<file path="config.mk">
export PLATFORM = asap7
export DESIGN_NAME = exp_series_ctrl_flat
export DESIGN_NICKNAME = d
export VERILOG_FILES = /design/src/rtl/exp_series_ctrl_pkg.sv /design/src/rtl/exp_series_ctrl_if.sv /design/src/rtl/exp_series_ctrl_cnt.sv /design/src/rtl/exp_series_ctrl.sv /design/src/flat_wrapper.sv
export SDC_FILE = /design/constraint.sdc
export NUM_CORES = 1
export LEC_CHECK = 0
export ABC_AREA = 1
export BUFFER_PORTS_ARGS = -buffer_cell BUFx2_ASAP7_75t_R
export CELL_PAD_IN_SITES_DETAIL_PLACEMENT = 1
export CELL_PAD_IN_SITES_GLOBAL_PLACEMENT = 1
export CORE_MARGIN = 1
export CORE_UTILIZATION = 35
export CORNER = TC
export DETAILED_ROUTE_END_ITERATION = 16
export PLACE_DENSITY_LB_ADDON = 0.1
export SETUP_SLACK_MARGIN = 10.0
export SYNTH_ARGS = -nofsm -noshare
export SYNTH_HDL_FRONTEND = slang
export SYNTH_SLANG_ARGS = --single-unit
</file>
<file path="constraint.sdc">
# times in ps, capacitances in fF
create_clock -name clk -period 690 [get_ports clk]
set_input_delay 34.5 -clock clk [delete_from_list [all_inputs] [get_ports clk]]
set_output_delay 34.5 -clock clk [all_outputs]
set_load 1 [all_outputs]
</file>
<file path="src/rtl/exp_series_ctrl_pkg.sv">
`default_nettype none
// +--------------------------------------------------------------------------+
// | Package     : exp_ctrl_pkg                                               |
// | Description : Shared state encoding and default widths for the           |
// |               series-expansion (exp) controller.                         |
// | Options     : none (EXP_CTRL_ABORT_EN is consumed by the interface/top)  |
// | Revision    : 1.0 - initial release                                      |
// +--------------------------------------------------------------------------+
package exp_ctrl_pkg;

  localparam int DEF_CNT_W      = 4;
  localparam int DEF_SEL_W      = 1;
  localparam int DEF_MULT_STEPS = 2;

  // Fixed 3-bit state encoding; the host may observe these codes on a debug
  // tap, so the values are pinned rather than left to the synthesizer.
  localparam logic [2:0] ST_IDLE_ENC = 3'd0;
  localparam logic [2:0] ST_LOAD_ENC = 3'd1;
  localparam logic [2:0] ST_INIT_ENC = 3'd2;
  localparam logic [2:0] ST_MULT_ENC = 3'd3;
  localparam logic [2:0] ST_ADD_ENC  = 3'd4;
  localparam logic [2:0] ST_DONE_ENC = 3'd5;

  typedef enum logic [2:0] {
    ST_IDLE = ST_IDLE_ENC,
    ST_LOAD = ST_LOAD_ENC,
    ST_INIT = ST_INIT_ENC,
    ST_MULT = ST_MULT_ENC,
    ST_ADD  = ST_ADD_ENC,
    ST_DONE = ST_DONE_ENC
  } state_e;

endpackage
`default_nettype wire

</file>
<file path="src/rtl/exp_series_ctrl_if.sv">
`default_nettype none
// +--------------------------------------------------------------------------+
// | Interface   : exp_series_ctrl_if                                         |
// | Description : Host handshake plus datapath control strobes of the exp    |
// |               series controller.                                         |
// |   master : drives start, n_terms (and abort); observes everything else   |
// |   slave  : the controller; drives busy/done, zx/zt/zc, ldx, initt/initr, |
// |            ldt/ldr, enc, sel, term_idx (and aborted)                     |
// | Options     : EXP_CTRL_ABORT_EN adds abort (in) / aborted (out)          |
// | Revision    : 1.0 - initial release                                      |
// +--------------------------------------------------------------------------+
interface exp_series_ctrl_if
  import exp_ctrl_pkg::*;
#(
  parameter int CNT_W = DEF_CNT_W,
  parameter int SEL_W = DEF_SEL_W
) ();

  logic             start;
  logic [CNT_W-1:0] n_terms;
  logic             busy;
  logic             done;
  logic             zx;
  logic             zt;
  logic             zc;
  logic             ldx;
  logic             initt;
  logic             initr;
  logic             ldt;
  logic             ldr;
  logic             enc;
  logic [SEL_W-1:0] sel;
  logic [CNT_W-1:0] term_idx;
`ifdef EXP_CTRL_ABORT_EN
  logic             abort;
  logic             aborted;

  modport master (
    output start, n_terms, abort,
    input  busy, done, zx, zt, zc, ldx, initt, initr, ldt, ldr, enc, sel,
           term_idx, aborted
  );

  modport slave (
    input  start, n_terms, abort,
    output busy, done, zx, zt, zc, ldx, initt, initr, ldt, ldr, enc, sel,
           term_idx, aborted
  );
`else
  modport master (
    output start, n_terms,
    input  busy, done, zx, zt, zc, ldx, initt, initr, ldt, ldr, enc, sel,
           term_idx
  );

  modport slave (
    input  start, n_terms,
    output busy, done, zx, zt, zc, ldx, initt, initr, ldt, ldr, enc, sel,
           term_idx
  );
`endif

endinterface
`default_nettype wire

</file>
<file path="src/rtl/exp_series_ctrl_cnt.sv">
`default_nettype none
// +--------------------------------------------------------------------------+
// | Module      : exp_ctrl_cnt                                               |
// | Description : Term counter for the exp controller. Synchronous clear has |
// |               priority over increment; wraps modulo 2**CNT_W.            |
// |   clk     in  clock, rising edge                                         |
// |   rst     in  synchronous active-low reset                               |
// |   clr_i   in  clear to zero                                              |
// |   inc_i   in  increment                                                  |
// |   lim_i   in  number of terms of the current run                         |
// |   cnt_o   out current count                                              |
// |   last_o  out count equals lim_i-1 (last term in progress)               |
// | Revision    : 1.0 - initial release                                      |
// +--------------------------------------------------------------------------+
module exp_ctrl_cnt #(
  parameter int CNT_W = 4
) (
  input  wire logic             clk,
  input  wire logic             rst,
  input  wire logic             clr_i,
  input  wire logic             inc_i,
  input  wire logic [CNT_W-1:0] lim_i,
  output logic      [CNT_W-1:0] cnt_o,
  output logic                  last_o
);

  logic [CNT_W-1:0] cnt_q;

  always_ff @(posedge clk) begin
    if (!rst) begin
      cnt_q <= '0;
    end else if (clr_i) begin
      cnt_q <= '0;
    end else if (inc_i) begin
      cnt_q <= cnt_q + 1'b1;
    end
  end

  assign cnt_o  = cnt_q;
  // Only meaningful for lim_i >= 1; a zero-term run never reaches ADD.
  assign last_o = (cnt_q == (lim_i - 1'b1));

endmodule
`default_nettype wire

</file>
<file path="src/rtl/exp_series_ctrl.sv">
`default_nettype none
// +--------------------------------------------------------------------------+
// | Module      : exp_series_ctrl                                            |
// | Description : Moore FSM sequencing the exp series datapath: loads x,     |
// |               presets term/result, then per term runs MULT_STEPS         |
// |               multiply cycles followed by one accumulate cycle.          |
// |   clk      in  clock, rising edge                                        |
// |   rst      in  synchronous active-low reset                              |
// |   ctrl_if  slave modport of exp_series_ctrl_if (host + datapath strobes) |
// | Parameters  : CNT_W (term width), MULT_STEPS (>=1), SEL_W               |
// |               (2**SEL_W >= MULT_STEPS)                                   |
// | Options     : EXP_CTRL_ABORT_EN - abort input ends a run early          |
// | Revision    : 1.0 - initial release                                      |
// +--------------------------------------------------------------------------+
module exp_series_ctrl
  import exp_ctrl_pkg::*;
#(
  parameter int CNT_W      = DEF_CNT_W,
  parameter int MULT_STEPS = DEF_MULT_STEPS,
  parameter int SEL_W      = DEF_SEL_W
) (
  input  wire logic        clk,
  input  wire logic        rst,
  exp_series_ctrl_if.slave ctrl_if
);

  localparam logic [SEL_W-1:0] LAST_STEP = SEL_W'(MULT_STEPS - 1);

  state_e           state_q, state_d;
  logic [SEL_W-1:0] step_q, step_d;
  logic [CNT_W-1:0] n_q, n_d;
  // Set when start is still high as DONE exits; a new run needs start low first.
  logic             rearm_q, rearm_d;

  logic             busy_q, done_q, zx_q, zt_q, zc_q, ldx_q;
  logic             initt_q, initr_q, ldt_q, ldr_q, enc_q;
  logic [SEL_W-1:0] sel_q;

  logic             w_abort;
  logic             w_go_abort;
  logic             w_cnt_clr;
  logic             w_cnt_inc;
  logic             w_term_last;
  logic [CNT_W-1:0] w_term_cnt;

`ifdef EXP_CTRL_ABORT_EN
  logic             aborted_q;
  assign w_abort = ctrl_if.abort;
`else
  assign w_abort = 1'b0;
`endif

  // Abort only matters while the datapath is actually computing.
  assign w_go_abort = w_abort &&
                      ((state_q == ST_INIT) || (state_q == ST_MULT) ||
                       (state_q == ST_ADD));

  assign w_cnt_clr = (state_q == ST_INIT);
  assign w_cnt_inc = (state_q == ST_ADD) && !w_go_abort;

  exp_ctrl_cnt #(
    .CNT_W (CNT_W)
  ) u_term_cnt (
    .clk    (clk),
    .rst    (rst),
    .clr_i  (w_cnt_clr),
    .inc_i  (w_cnt_inc),
    .lim_i  (n_q),
    .cnt_o  (w_term_cnt),
    .last_o (w_term_last)
  );

  always_comb begin
    state_d = state_q;
    step_d  = step_q;
    n_d     = n_q;
    rearm_d = rearm_q;
    if (w_go_abort) begin
      state_d = ST_DONE;
      step_d  = '0;
    end else begin
      case (state_q)
        ST_IDLE: begin
          if (!ctrl_if.start) begin
            rearm_d = 1'b0;
          end else if (!rearm_q) begin
            state_d = ST_LOAD;
            n_d     = ctrl_if.n_terms;
          end
        end
        ST_LOAD: begin
          if (!ctrl_if.start) begin
            state_d = ST_INIT;
          end
        end
        ST_INIT: begin
          step_d  = '0;
          state_d = (n_q == '0) ? ST_DONE : ST_MULT;
        end
        ST_MULT: begin
          if (step_q == LAST_STEP) begin
            state_d = ST_ADD;
            step_d  = '0;
          end else begin
            step_d = step_q + 1'b1;
          end
        end
        ST_ADD: begin
          state_d = w_term_last ? ST_DONE : ST_MULT;
        end
        ST_DONE: begin
          state_d = ST_IDLE;
          rearm_d = ctrl_if.start;
        end
        default: begin
          state_d = ST_IDLE;
        end
      endcase
    end
  end

  // Outputs are decoded from the next state so they are registered yet line
  // up with the state they belong to.
  always_ff @(posedge clk) begin
    if (!rst) begin
      state_q   <= ST_IDLE;
      step_q    <= '0;
      n_q       <= '0;
      rearm_q   <= 1'b0;
      busy_q    <= 1'b0;
      done_q    <= 1'b0;
      zx_q      <= 1'b1;
      zt_q      <= 1'b1;
      zc_q      <= 1'b1;
      ldx_q     <= 1'b0;
      initt_q   <= 1'b0;
      initr_q   <= 1'b0;
      ldt_q     <= 1'b0;
      ldr_q     <= 1'b0;
      enc_q     <= 1'b0;
      sel_q     <= '0;
`ifdef EXP_CTRL_ABORT_EN
      aborted_q <= 1'b0;
`endif
    end else begin
      state_q   <= state_d;
      step_q    <= step_d;
      n_q       <= n_d;
      rearm_q   <= rearm_d;
      busy_q    <= (state_d != ST_IDLE);
      done_q    <= (state_d == ST_DONE);
      zx_q      <= (state_d == ST_IDLE);
      zt_q      <= (state_d == ST_IDLE);
      zc_q      <= (state_d == ST_IDLE);
      ldx_q     <= (state_d == ST_LOAD);
      initt_q   <= (state_d == ST_INIT);
      initr_q   <= (state_d == ST_INIT);
      ldt_q     <= (state_d == ST_MULT);
      ldr_q     <= (state_d == ST_ADD);
      enc_q     <= (state_d == ST_ADD);
      sel_q     <= (state_d == ST_MULT) ? step_d : '0;
`ifdef EXP_CTRL_ABORT_EN
      aborted_q <= w_go_abort;
`endif
    end
  end

  assign ctrl_if.busy     = busy_q;
  assign ctrl_if.done     = done_q;
  assign ctrl_if.zx       = zx_q;
  assign ctrl_if.zt       = zt_q;
  assign ctrl_if.zc       = zc_q;
  assign ctrl_if.ldx      = ldx_q;
  assign ctrl_if.initt    = initt_q;
  assign ctrl_if.initr    = initr_q;
  assign ctrl_if.ldt      = ldt_q;
  // An abort seen during ADD must not commit the accumulate or the count.
  assign ctrl_if.ldr      = ldr_q & ~w_go_abort;
  assign ctrl_if.enc      = enc_q & ~w_go_abort;
  assign ctrl_if.sel      = sel_q;
  assign ctrl_if.term_idx = w_term_cnt;
`ifdef EXP_CTRL_ABORT_EN
  assign ctrl_if.aborted  = aborted_q;
`endif

endmodule
`default_nettype wire

</file>
<file path="src/flat_wrapper.sv">
// flat-port wrapper written by rule: the top's interface ports become plain ports
module exp_series_ctrl_flat import exp_ctrl_pkg::*;
#(
  parameter int CNT_W      = DEF_CNT_W,
  parameter int MULT_STEPS = DEF_MULT_STEPS,
  parameter int SEL_W      = DEF_SEL_W
)
  (clk, rst, ctrl_if_start, ctrl_if_n_terms, ctrl_if_busy, ctrl_if_done, ctrl_if_zx, ctrl_if_zt, ctrl_if_zc, ctrl_if_ldx, ctrl_if_initt, ctrl_if_initr, ctrl_if_ldt, ctrl_if_ldr, ctrl_if_enc, ctrl_if_sel, ctrl_if_term_idx);
  exp_series_ctrl_if #(.CNT_W(CNT_W), .SEL_W(SEL_W)) ctrl_if_i ();
  input  wire logic clk;
  input  wire logic rst;
  input wire logic [$bits(ctrl_if_i.start)-1:0] ctrl_if_start;
  input wire logic [$bits(ctrl_if_i.n_terms)-1:0] ctrl_if_n_terms;
  output wire logic [$bits(ctrl_if_i.busy)-1:0] ctrl_if_busy;
  output wire logic [$bits(ctrl_if_i.done)-1:0] ctrl_if_done;
  output wire logic [$bits(ctrl_if_i.zx)-1:0] ctrl_if_zx;
  output wire logic [$bits(ctrl_if_i.zt)-1:0] ctrl_if_zt;
  output wire logic [$bits(ctrl_if_i.zc)-1:0] ctrl_if_zc;
  output wire logic [$bits(ctrl_if_i.ldx)-1:0] ctrl_if_ldx;
  output wire logic [$bits(ctrl_if_i.initt)-1:0] ctrl_if_initt;
  output wire logic [$bits(ctrl_if_i.initr)-1:0] ctrl_if_initr;
  output wire logic [$bits(ctrl_if_i.ldt)-1:0] ctrl_if_ldt;
  output wire logic [$bits(ctrl_if_i.ldr)-1:0] ctrl_if_ldr;
  output wire logic [$bits(ctrl_if_i.enc)-1:0] ctrl_if_enc;
  output wire logic [$bits(ctrl_if_i.sel)-1:0] ctrl_if_sel;
  output wire logic [$bits(ctrl_if_i.term_idx)-1:0] ctrl_if_term_idx;
  assign ctrl_if_i.start = ctrl_if_start;
  assign ctrl_if_i.n_terms = ctrl_if_n_terms;
  assign ctrl_if_busy = ctrl_if_i.busy;
  assign ctrl_if_done = ctrl_if_i.done;
  assign ctrl_if_zx = ctrl_if_i.zx;
  assign ctrl_if_zt = ctrl_if_i.zt;
  assign ctrl_if_zc = ctrl_if_i.zc;
  assign ctrl_if_ldx = ctrl_if_i.ldx;
  assign ctrl_if_initt = ctrl_if_i.initt;
  assign ctrl_if_initr = ctrl_if_i.initr;
  assign ctrl_if_ldt = ctrl_if_i.ldt;
  assign ctrl_if_ldr = ctrl_if_i.ldr;
  assign ctrl_if_enc = ctrl_if_i.enc;
  assign ctrl_if_sel = ctrl_if_i.sel;
  assign ctrl_if_term_idx = ctrl_if_i.term_idx;
  exp_series_ctrl #(.CNT_W(CNT_W), .MULT_STEPS(MULT_STEPS), .SEL_W(SEL_W)) u_core (.clk(clk), .rst(rst), .ctrl_if(ctrl_if_i));
endmodule
</file>
# After elaboration in Yosys (flattened, before gate mapping)
# Index checks and enable logic that the tools add are counted.
# classes
bitwise_logic,2
add_sub_neg,3
reduce_logical,9
muxes,11
n_eq_ne,12
# op_table
cell,n
two-way mux 3 bit,6
one-hot mux 3 bit (5 select lines),1
"== test 3 x 2 -> 1 bit, second input constant",4
"== test 3 bit, second input constant",4
"== test 3 x 1 -> 1 bit, second input constant",2
logical NOT 3 bit,2
"adder 4 x 1 -> 4 bit, second input constant",1
== test 4 bit,1
logical NOT 4 bit,1
one-hot mux 1 bit (2 select lines),2
AND reduction 2 bit,2
"subtractor 4 x 1 -> 4 bit, second input constant",1
AND reduction 3 bit,1
nonzero test 3 bit,1
two-way mux 1 bit,2
"!= test 2 bit, second input constant",1
inverter 1 bit,2
nonzero test 2 bit,1
OR reduction 2 bit,1
"adder 1 bit, second input constant",1
# totals
ff_bits,21
output_inout_bits,16
elab_cells,50
inputBits,7

# Logic depth before layout (Yosys ltp)
# Gate-level depths: netlist (run 1).
# logic_depth
depth_word,6
ltp_mapped,9

# Hierarchy
# From an unflattened synthesis (run 1), not the netlist that was laid out.
# hier_totals
hier_cells,155
hier_area_um2,19.683
# modules_own_cells
mod,instances,area_per_inst_um2,cells_per_inst
exp_series_ctrl,1,14.770,114
exp_ctrl_cnt,1,4.913,41

# Worst setup path before layout (run 1)
# Ideal clock, no wire load.
# synth_timing
path_kind,reg2reg
start,register u_core.state_q[2]
end,"register u_core.busy_q, in the netlist u_core.ctrl_if.busy"
setup_ps,20.9
arrival_ps,222.0
stages_incl_launch_ff,9
setup_slack_ps,447.1
n_path_buf,1
path_cell_list,DFFHQNx1 -> AND3x1 -> AND3x1 -> BUFx6f -> AO21x2 -> NOR2x2 -> NAND2x2 -> INVx2 -> AOI21x1
# synth_via
elab_chain_cells,4
elab_cells_between_ends,11
# synth_lines
element,line_no,text
start: declaration,exp_series_ctrl.sv:29,"state_e state_q, state_d;"
start signal: assignment,exp_series_ctrl.sv:146,state_q <= state_d;
two-way mux 3 bit,exp_series_ctrl.sv:86,end else if (!rearm_q) begin
two-way mux 3 bit,exp_series_ctrl.sv:84,if (!ctrl_if.start) begin
one-hot mux 3 bit (5 select lines) (*),exp_series_ctrl.sv:82,case (state_q)
nonzero test 3 bit (*),exp_series_ctrl.sv:150,busy_q <= (state_d != ST_IDLE);
end signal: assignment,exp_series_ctrl.sv:150,
end: declaration,exp_series_ctrl.sv:35,"logic busy_q, done_q, zx_q, zt_q, zc_q, ldx_q;"
# Every way passes the cells marked *; elsewhere a longest branch is shown, timed or not.
# A chain may end at the register's enable or synchronous reset.

# Worst setup path in the final report (run 1)
# Ends and elaborated chain as after synthesis.

==> results of run 1 <==
## layer usage
metal | up-vias | GRT usage, % | wire (µm)
M1 | 444 | - | -
M2 | 534 | 10.5 | 123
M3 | 29 | 8.45 | 116
M4 | 11 | 1.65 | 17
M5 | 0 | 1.73 | 9
M6 | 0 | 0 | 0
M7 | - | 0 | 0
## cell families (layout without fill, tap and decap cells)
| group | Yosys count | count (layout) | share of synthesized area (%) |
|---|---|---|---|
| AND/OR/NAND/NOR | 44 | 44 | 27.2 |
| buffers and inverters | 38 | 57 | 12.5 |
| AO/OA/AOI/OAI | 26 | 26 | 17.0 |
| flip-flops | 21 | 21 | 37.2 |
| XOR/XNOR | 6 | 6 | 6.03 |
## placed cells by master, fill, tap and decap left out, types with 4 or more instances in the layout
master / instances
INVx1: 28
BUFx2: 25
DFFHQNx1: 21
NOR2x1: 15
AND3x1: 8
NAND2x1: 7
AOI21x1: 7
OA21x2: 5
AO21x1: 5
OAI21x1: 5
AND2x2: 4
## critical path, stage by stage, from the launching register on
cell and delay (ps):
DFFHQNx1 78, AND3x1 39, AND3x1 55, AO21x2 36
NOR2x2 14, NAND2x2 16, INVx2 9, AOI21x1 11
## stage by stage
step | std cells | util [%]
floorplan | 135 | -
global placement | 200 | 41.0
detailed placement | 200 | 41.0
CTS | 204 | 42.0
global route | 204 | 42.0
finish | 204 | 42.0
## power breakdown
part	internal (mW)	total, mW	switching [mW]
Combinational	0.0131	0.0300	0.0169
Clock	0.0106	0.0224	0.0118
Sequential	0.0409	0.0439	0.00304
Total	0.0646	0.0963	0.0317
## final timing paths
path | slack, ps | startpoint | cells past startpoint | endpoint
setup reg to reg | 417 | u_core.state_q[2] | 7 | u_core.ctrl_if.busy
setup / recovery | 417 | u_core.state_q[2] | 7 | u_core.ctrl_if.busy
hold / removal | 2 | rst | 2 | u_core.ctrl_if.zx
hold reg to reg | 77 | u_core.step_q | 2 | u_core.ldr_q
## sequential cells by signal (all words and copies together) (netlist names)
name                     flops
u_core.u_term_cnt.cnt_o      4
u_core.n_q                   4
u_core.ctrl_if.done          1
u_core.ctrl_if.busy          1
u_core.ctrl_if.zx            1
u_core.rearm_q               1
u_core.step_q                1
u_core.ctrl_if.ldx           1
u_core.ctrl_if.initt         1
u_core.state_q               3
u_core.ctrl_if.ldt           1
u_core.ctrl_if.sel           1
u_core.ldr_q                 1
## final cells by class
| type | instances | area [µm²] |
|---|---|---|
| Clock buffer | 4 | 0.423 |
| Fill cell | 301 | 26.7 |
| Inverter | 31 | 1.40 |
| Multi-Input combinational cell | 76 | 8.27 |
| Sequential cell | 21 | 6.12 |
| Tap cell | 50 | 1.46 |
| Timing Repair Buffer | 22 | 1.60 |
==> metrics list, run 1 <==
- Counting I/O delays and the setup requirement, the final critical path takes about 270 ps.
- Setup repair after global routing left no endpoint under its margin.
- Post-Syn Area per Cell: 0.122 µm²
- Maximum number of pins on one net before global-route repair: 13
- The synthesized design contains 21 register bits.
- Pre-CTS setup slack: ~420 ps
* Share of the clock period used by the worst path: 39.6%
- The number of nets in the synthesized netlist is 142.
- Count of buffers inserted at the top-level ports: 22
- DR iter-0 viols: 15
- Area growth syn-to-layout: 17.2%
* Clock-pin transition on the worst setup and hold timing paths: 41 ps
- Total chip power: 96.3 µW
- Clock tree synthesis inserted a total of 3 buffers.
* Die X-Extent: 8.85 µm
* Wire length reported by the detailed router: 266 µm
- The tree built by TritonCTS fans out to 21 sinks.
- Post-synth cell types: 26
- For this design the static power due to leakage is approximately 16 nW.
- Placement Rows: 25
- Post-Route Hold Slack: roughly 2.4 ps
- Largest buffer count on any clock path: 2
- For this run, the total global-route usage over all layers was measured as 4.59%.
- The first detailed-routing pass took 2 iterations.
- Summed negative setup slack over all endpoints: 0 ps
* Max Transition Viols Final: 0
- On the final layout, the worst clock skew is 6.04 ps.
* # nets final: 162
* Startpoint type of the worst setup path: register
- Antenna-violating nets left: 0
* Status: completed
- DR WL/cell: 1.30 µm
* Summed area of non-filler cells in the final layout: 19.3 µm²
* Synth area leader: DFFHQNx1
- Share of cells above drive strength 1: 32.5%
- In the routed layout, each cell is associated on average with a via count of 4.99.
- The routed layout has between 1000 and 1500 vias.
- Synth top area cells: DFFHQNx1, NOR2x1, INVx1
* Number of DRC violations after detailed routing: 0
* First-pass GRT wire length: 455 µm
- In the synthesized netlist the dominant register cell turns out to be DFFHQNx1.
- Share of the synthesized area in the top cell type: 37.2%
- Post-CTS repair changed the size of 0 cells.
- Worst IR drop on VDD: 0.759 mV
* Hold-fix buffer count after cts: 0
* Part of the Yosys area used for sequential elements: 37.2%
* Category of the worst setup path capture point: register
- The cell sitting at the root of the clock tree is a BUFx2.
* Count of endpoints failing hold in the final timing report: 0
* Estimated wirelength of the detail-placed design: ~230 µm
* Number of cells produced by synthesis: 135
- Headroom to the max-slew limit came out at approximately 75%.
* Arrival time reported for the critical path endpoint: around 300 ps
- TritonCTS built the clock tree.
- For this run, the number of Yosys warnings is 1.
- Setup slack after layout: 417 ps
- Critical path start-end classification: register to register
* Pwr dens: 5000 nW/µm²
* Clock insertion delay at the later pin of the skew report: 50 ps
- Across the run, the number of max-cap violations was 0.
- Pin slew with the least headroom to its limit: 80.2 ps
* Async SR Flop Fraction: 0%
* Required arrival time at the worst endpoint: around 720 ps
- Effective utilization at floorplan: between 30% and 40%
- The min-delay analysis places its worst path in the category primary input to register.
* Vias in the first global route: 1069
* Post-synthesis cell area: 16.4 µm²
- Area of the placeable core: 45.9 µm²
- Routability cong.: 0.482
* Vertical extent of the die: 8.85 µm
- Post-CTS setup buffers: 0
- CTS built an H-tree with a depth of 1.
* Largest driver fanout on the critical path: 9
- I/O pin total: 23
- Most used standard cells in the synthesized netlist: INVx1, DFFHQNx1, NOR2x1
* Most repeated cell in the gate-level netlist after synthesis: INVx1
- Instance area after placement: between 15 and 20 µm²
- Global routing finished with a remaining overflow of 0.
- Timing would allow up to 3.66 GHz.
- Final number of setup-violating endpoints: 0
* Die area: 78.4 µm²
* Diodes inserted: 0
No activity file was read; power rests on OpenSTA's default activity.
==> run 2: changes to the inputs <==
==> constraint.sdc (replaced) <==
# times in ps, capacitances in fF
create_clock -name clk -period 285 [get_ports clk]
set_input_delay 14.25 -clock clk [delete_from_list [all_inputs] [get_ports clk]]
set_output_delay 14.25 -clock clk [all_outputs]
set_load 1 [all_outputs]
==> run 2 against run 1 <==
Register-to-register slack got worse by 390 ps. Sequential share of layout area decreased by 0.86 points. First-iteration DRC count is 80% lower. Largest cell class unchanged.
==> metrics list, run 2 (same netlist as run 1, synthesis figures left out) <==
* Status: completed
- Vias in the first global route: 1139 (+6.5%)
- The worst setup path is launched from a register.
- The final hold violation count came to 0 (unchanged).
* Pin slew with the least headroom to its limit: 77.0 ps (-3.24 ps)
- I/O pin total: 23 (unchanged)
* Instance area after placement: 19.0 µm² (+0.93%)
* Remaining Overflow, GRT: 0 (unchanged)
* GRT Max-Usage Layer: M2
- The pin count of the biggest net entering global routing was 13 (unchanged).
- The antenna cell count was 0 (unchanged).
- The number of H-tree levels came to 1 (unchanged).
* Final number of setup-violating endpoints: 0 (unchanged)
* Arrival time reported for the critical path endpoint: 291 ps (-15 ps)
* Routability cong.: 0.487 (+1.0%)
- Pwr dens: 11900 nW/µm² (+140%)
- Number of sinks on the clock net: 21 (unchanged)
- The final setup slack of the worst path is 28.3 ps (-389 ps).
- The leakage power was 16.8 nW (+4.0%).
- Summed area of non-filler cells in the final layout: 19.8 µm² (+2.8%)
- Worst IR drop on VDD: 2.64 mV (+250%)
* CTS tree: done
- Post-Route Hold Slack: 10.8 ps (+8.44 ps)
- Critical path start-end classification: register to register
- The global routing usage on M3 came to 9.76% (+1.3 points).
* First-pass DRT Iterations: 2 (unchanged)
* Slew HR: 75.9% (+1.0 points)
- Placement Rows: 25 (unchanged)
* Total chip power: 235 µW (+140%)
* Setup repair after global routing missed its margin: no
- Area growth syn-to-layout: 20.5%
* TritonCTS buffer count: 3 (unchanged)
- Summed negative setup slack over all endpoints: 0 ps (unchanged)
- All-layer global routing usage: 4.92% (+0.33 points)
- Effective utilization at floorplan: 35.8% (unchanged)
- Largest driver fanout on the critical path: 5 (-4)
* Die X-Extent: 8.85 µm (unchanged)
- The worst setup timing slack at the placement stage was 29.0 ps (-394 ps).
- The routed via count is 1064 (+4.5%).
- Category of the worst setup path capture point: register
- The number of buffers added on ports is 22 (unchanged).
- The largest buffer count on any clock path was 2 (unchanged).
- Estimated wirelength of the detail-placed design: 236 µm (+4.8%)
- Final critical path time including I/O delays and setup: 257 ps (-16.4 ps)
* Share of the clock period used by the worst path: 90.1% (+50 points)
- First-pass GRT wire length: 485 µm (+6.6%)
* Total of max-cap violations: 0 (unchanged)
- The M4 demand-to-capacity share in global routing is 2.18% (+0.53 points).
* Final worst clock skew: 4.98 ps (-1.05 ps)
* Clock insertion delay at the later pin of the skew report: 49 ps (about the same)
- The top cell types in the final layout, fill and taps aside, are BUFx2, INVx1, DFFHQNx1.
- Antenna-violating nets left: 0 (unchanged)
- Routed length on M2: 118 µm (-4.1%)
- Area of the placeable core: 45.9 µm² (unchanged)
* Leading cell type in the layout, fill and taps excluded: BUFx2
- Clock-pin transition on the worst setup and hold timing paths: 36 ps (-5 ps)
- The layout net count is 169 (+4.3%).
* Required arrival time at the worst endpoint: 320 ps (-403 ps)
* CTS root buffer: BUFx2
* Die area: 78.4 µm² (unchanged)
- Share of cells above drive strength 1: 35.4% (+2.9 points)
* Routed M4 length: 17 µm (unchanged)
* DR iter-0 viols: 3 (-12)
* Number of DRC violations after detailed routing: 0 (unchanged)
- The worst hold path belongs to the class primary input to register.
- Max Transition Viols Final: 0 (unchanged)
- The total length of routed wires came to 279 µm (+4.9%).
* DR WL/cell: 1.32 µm (+1.4%)
- The height of the chip came to 8.85 µm (unchanged).
- The via-per-instance ratio was 5.04 (+1.1%).
* M3 Routed Length: 134 µm (+16%)
* Highest Clock Rate: 3.90 GHz (+6.4%)
- M2 GRT Util: 10.3% (-0.25 points)
[run 2: path summary, 6_finish.rpt]
path / depth (start not counted) / slack [ps] / end / start
worst max-delay path: 7 / 28 / u_core.ctrl_if.done / u_core.n_q[1]
worst min-delay path: 4 / 11 / u_core.n_q[3] / ctrl_if_n_terms[3]
worst max register to register: 7 / 28 / u_core.ctrl_if.done / u_core.n_q[1]
worst min register to register: 2 / 76 / u_core.ldr_q / u_core.step_q
[run 2: area by class of cell]
cell class / count / area [µm²]
multi-input cells: 76 / 8.27
inverters: 31 / 1.40
well taps: 50 / 1.46
repair buffers: 29 / 2.14
fillers: 304 / 26.1
clock buffers: 4 / 0.423
flip-flops and latches: 21 / 6.12
[run 2: power by group]
group          internal [mW]  total, mW  switching, mW
clock network         0.0256     0.0535         0.0279
logic                 0.0338     0.0753         0.0415
registers             0.0990      0.106        0.00724
[run 2: repair_timing]
item | CTS | global route
setup buffers | 0 | 0
hold endpoints to repair | 7 | 0
resized for setup | 0 | 0
hold buffers | 5 | 0
setup endpoints to repair | 0 | 0
[run 2: stage by stage]
stage | std cells | utilization, %
after global placement | 202 | 41.4
after detailed placement | 202 | 41.4
after floorplan | 135 | -
after CTS | 211 | 43.1
final | 211 | 43.1
after global routing | 211 | 43.1
[run 2: critical path: stages (launching register included)]
cell and delay (ps):
DFFHQNx1 87, XNOR2x2 48, NOR2x1 12, NOR2x1 13, AOI21x1 19, INVx1 16
OR3x1 35, AOI21x1 14
[run 2: routing by layer]
metal,share of wire (%),vias up
M6,0,0
M5,2.9,0
M1,-,459
M4,6.1,12
M2,42,565
M7,0,-
M3,48,28
==> run 3: changes to the inputs <==
--- a/config.mk
+++ b/config.mk
@@ -7,13 +7,10 @@
 export LEC_CHECK = 0
 export ABC_AREA = 1
 export BUFFER_PORTS_ARGS = -buffer_cell BUFx2_ASAP7_75t_R
-export CELL_PAD_IN_SITES_DETAIL_PLACEMENT = 1
-export CELL_PAD_IN_SITES_GLOBAL_PLACEMENT = 1
 export CORE_MARGIN = 1
 export CORE_UTILIZATION = 35
 export CORNER = TC
 export DETAILED_ROUTE_END_ITERATION = 16
-export PLACE_DENSITY_LB_ADDON = 0.1
 export SETUP_SLACK_MARGIN = 10.0
 export SYNTH_ARGS = -nofsm -noshare
 export SYNTH_HDL_FRONTEND = slang
==> run 3 against run 2 <==
Via count shrank 1.7%. First-iteration DRC count grew to 4.7 times the previous value. Global-route usage shrank 0.46 points. Clock power shrank 24%. Setup slack lost 3.1 ps. Die area is the same. Core utilization shrank 0.44 points. Cell area shrank 1.0%. Largest power group unchanged.
==> metrics list, run 3 (same netlist as run 1, synthesis figures left out) <==
* Vias in the first global route: 1052 (-7.6%)
- The maximum operating frequency came to 3.85 GHz (-1.2%).
- The startpoint identified for the worst register-to-register timing path is u_core.n_q[1].
* M3 Routed Length: 126 µm (-6.0%)
- STA classifies the critical path startpoint as a register.
- The final hold violation count was 0 (unchanged).
- The final setup violation count is 0 (unchanged).
- The number of optimization iterations in the first detailed-route pass is 2 (unchanged).
- Total vias in the final route: 1046 (-1.7%)
- The global router's overall resource usage came to 4.46% (-0.46 points).
- Path depth of the worst reg2reg path: 7 (unchanged)
- The fraction of final layout cells with drive strength greater than 1 was 35.0% (-0.40 points).
- The number of I/O pins is 23 (unchanged).
- Die X-Extent: 8.85 µm (unchanged)
- Routed M4 length: 17 µm (unchanged)
- The flow ran to the end, and the final reports show no timing, DRC or antenna violations.
- The later-pin clock latency in the skew report came to 48 ps (about the same).
- Number of filler cells placed in the layout: 249 (-18%)
* CTS root buffer: BUFx2
* Largest buffer count on any clock path: 2 (unchanged)
- The violation count after the first detailed-routing iteration was 14 (+11).
* Placement Rows: 25 (unchanged)
- Traced cell by cell, the critical path runs through XNOR2x2, NOR2x1, NOR2x1, AOI21x1, INVx1, OR3x1, AOI21x1.
- Vertical extent of the die: 8.85 µm (unchanged)
- Standard cell with the maximum stage delay on the critical path: DFFHQNx1
- Die area: 78.4 µm² (unchanged)
- The number of clock sinks came to 21 (unchanged).
- Arrival time reported for the critical path endpoint: 293 ps (about the same)
* Critical path start-end classification: register to register
- The length of routed wiring on M2 came to 100 µm (-15%).
- Post-Route Hold Slack: 1.53 ps (-9.26 ps)
* DR WL/cell: 1.23 µm (-7.1%)
- The number of buffers added on ports came to 22 (unchanged).
* Pwr dens: 11300 nW/µm² (-4.5%)
- Routability cong.: 0.478 (-1.9%)
- First-pass GRT wire length: 448 µm (-7.6%)
- Setup repair after global routing missed its margin: no
- Diodes inserted: 0 (unchanged)
- Area growth syn-to-layout: 19.2%
- Total of cells resized after clock tree synthesis: 0 (unchanged)
* Remaining Overflow, GRT: 0 (unchanged)
* CTS tree: done
- Total of max-cap violations: 0 (unchanged)
- Final worst clock skew: 4.24 ps (-0.747 ps)
- Leaving out fill and tap cells, the most frequent cell in the layout is BUFx2.
- The sum of buffers and inverters on the critical path is 1 (unchanged).
- The minimum setup slack among reg-to-reg paths came to 25 ps (-3 ps).
* Wire length reported by the detailed router: 258 µm (-7.5%)
- Maximum number of pins on one net before global-route repair: 12 (-1)
- Slew HR: 75.7% (-0.27 points)
* Largest driver fanout on the critical path: 5 (unchanged)
- The post-detailed-placement half-perimeter wirelength is 208 µm (-12%).
- The clock transition time at the flip-flop clock pins of the worst setup and hold paths is 36 ps (about the same).
- The cell family contributing the most delay on the critical path is flip-flops.
- The number of pins exceeding their max-slew limit in the final report was 0 (unchanged).
* Worst path max stage delay: 87 ps (about the same)
- Worst IR drop on VDD: 2.11 mV (-20%)
* Final critical path time including I/O delays and setup: 260 ps (+3.10 ps)
- Pin slew with the least headroom to its limit: 77.8 ps (+0.868 ps)
- TritonCTS buffer count: 3 (unchanged)
* Number of DRC violations after detailed routing: 0 (unchanged)
- The setup TNS came to 0 ps (unchanged).
- Category of the worst setup path capture point: register
- The cell depth of the worst setup path is 7 (unchanged).
* Share of the clock period used by the worst path: 91.2% (+1.1 points)
* # nets final: 168 (-0.59%)
- Required arrival time at the worst endpoint: 318 ps (-2 ps)
* Highest-count cells in the layout ignoring fill and taps: BUFx2, INVx1, DFFHQNx1
- The leakage power was 16.5 nW (-1.8%).
- The most critical setup path has its startpoint at u_core.n_q[1].
* Endpoint of the most critical register-to-register path: u_core.ctrl_if.done
* Area of the placeable core: 45.9 µm² (unchanged)
* Post-CTS setup buffers: 0 (unchanged)
- Antenna-violating nets left: 0 (unchanged)
- The min-delay analysis places its worst path in the category primary input to register.
- The initial cell density of the core is 35.8% (unchanged).
- The via-per-instance ratio was 4.98 (-1.2%).
* H-tree depth: 1 (unchanged)
- Crit path capture: u_core.ctrl_if.done
==> run 3: changes by cell type in the layout (fill, tap and decap cells not counted), sizes merged <==
cell  before  now
BUF       33   32
==> run 3: where the power goes <==
part	switching [mW]	internal [mW]	leakage, nW	total, mW
combinational	0.0412	0.0336	11.6	0.0749
sequential	0.00735	0.0991	4.66	0.106
clock	0.0265	0.0144	0.273	0.0409
==> run 3: worst register-to-register path: stages, from the launching register on <==
cell and delay [ps]:
DFFHQNx1 87, XNOR2x2 49, NOR2x1 12, NOR2x1 12, AOI21x1 18, INVx1 16
OR3x1 36, AOI21x1 14
==> run 3: worst min-delay path by stage <==
stage,slack [ps],to,cells past startpoint,start
2_1_floorplan,35,u_core.ctrl_if.initt,3,ctrl_if_start
4_1_cts,3,u_core.ctrl_if.initt,4,ctrl_if_start
6_report,2,u_core.ctrl_if.initt,4,ctrl_if_start
3_5_place_dp,40,u_core.ctrl_if.zx,2,rst
3_3_place_gp,40,u_core.ctrl_if.zx,2,rst
5_1_grt,3,u_core.ctrl_if.initt,4,ctrl_if_start
==> run 3: what timing repair did <==
action,4_1_cts,5_1_grt
hold buffers,4,0
endpoints found under the setup margin,0,0
hold endpoints to repair,4,0
==> run 3: metrics by stage <==
step                instance area [µm²]  setup WS [ps]  util, %  power [mW]  instances
floorplan                          16.4           42.1        -       0.176        135
global placement                   19.0           35.7     41.4       0.184        202
detailed placement                 19.0           32.7     41.4       0.185        202
CTS                                19.6           26.9     42.7       0.223        210
global route                       19.6           16.1     42.7       0.229        210
finish                             19.6           25.2     42.7       0.222        210
==> run 3: layout make-up <==
| type | count | area (µm²) | share of cell area [%] |
|---|---|---|---|
| repair buffers | 28 | 2.07 | 10.6 |
| flip-flops and latches | 21 | 6.12 | 31.2 |
| multi-input cells | 76 | 8.27 | 42.2 |
| well taps | 50 | 1.46 | 7.43 |
| clock buffers | 4 | 0.292 | 1.49 |
| inverters | 31 | 1.40 | 7.14 |
==> run 3: layer usage <==
| layer | vias up | part of all wire, % | track usage, % |
|---|---|---|---|
| M1 | 456 | - | - |
| M2 | 532 | 39 | 9.26 |
| M3 | 42 | 49 | 8.90 |
| M4 | 16 | 6.6 | 1.12 |
| M5 | 0 | 5.4 | 2.40 |
| M6 | 0 | 0 | 0 |
| M7 | - | 0 | 0 |
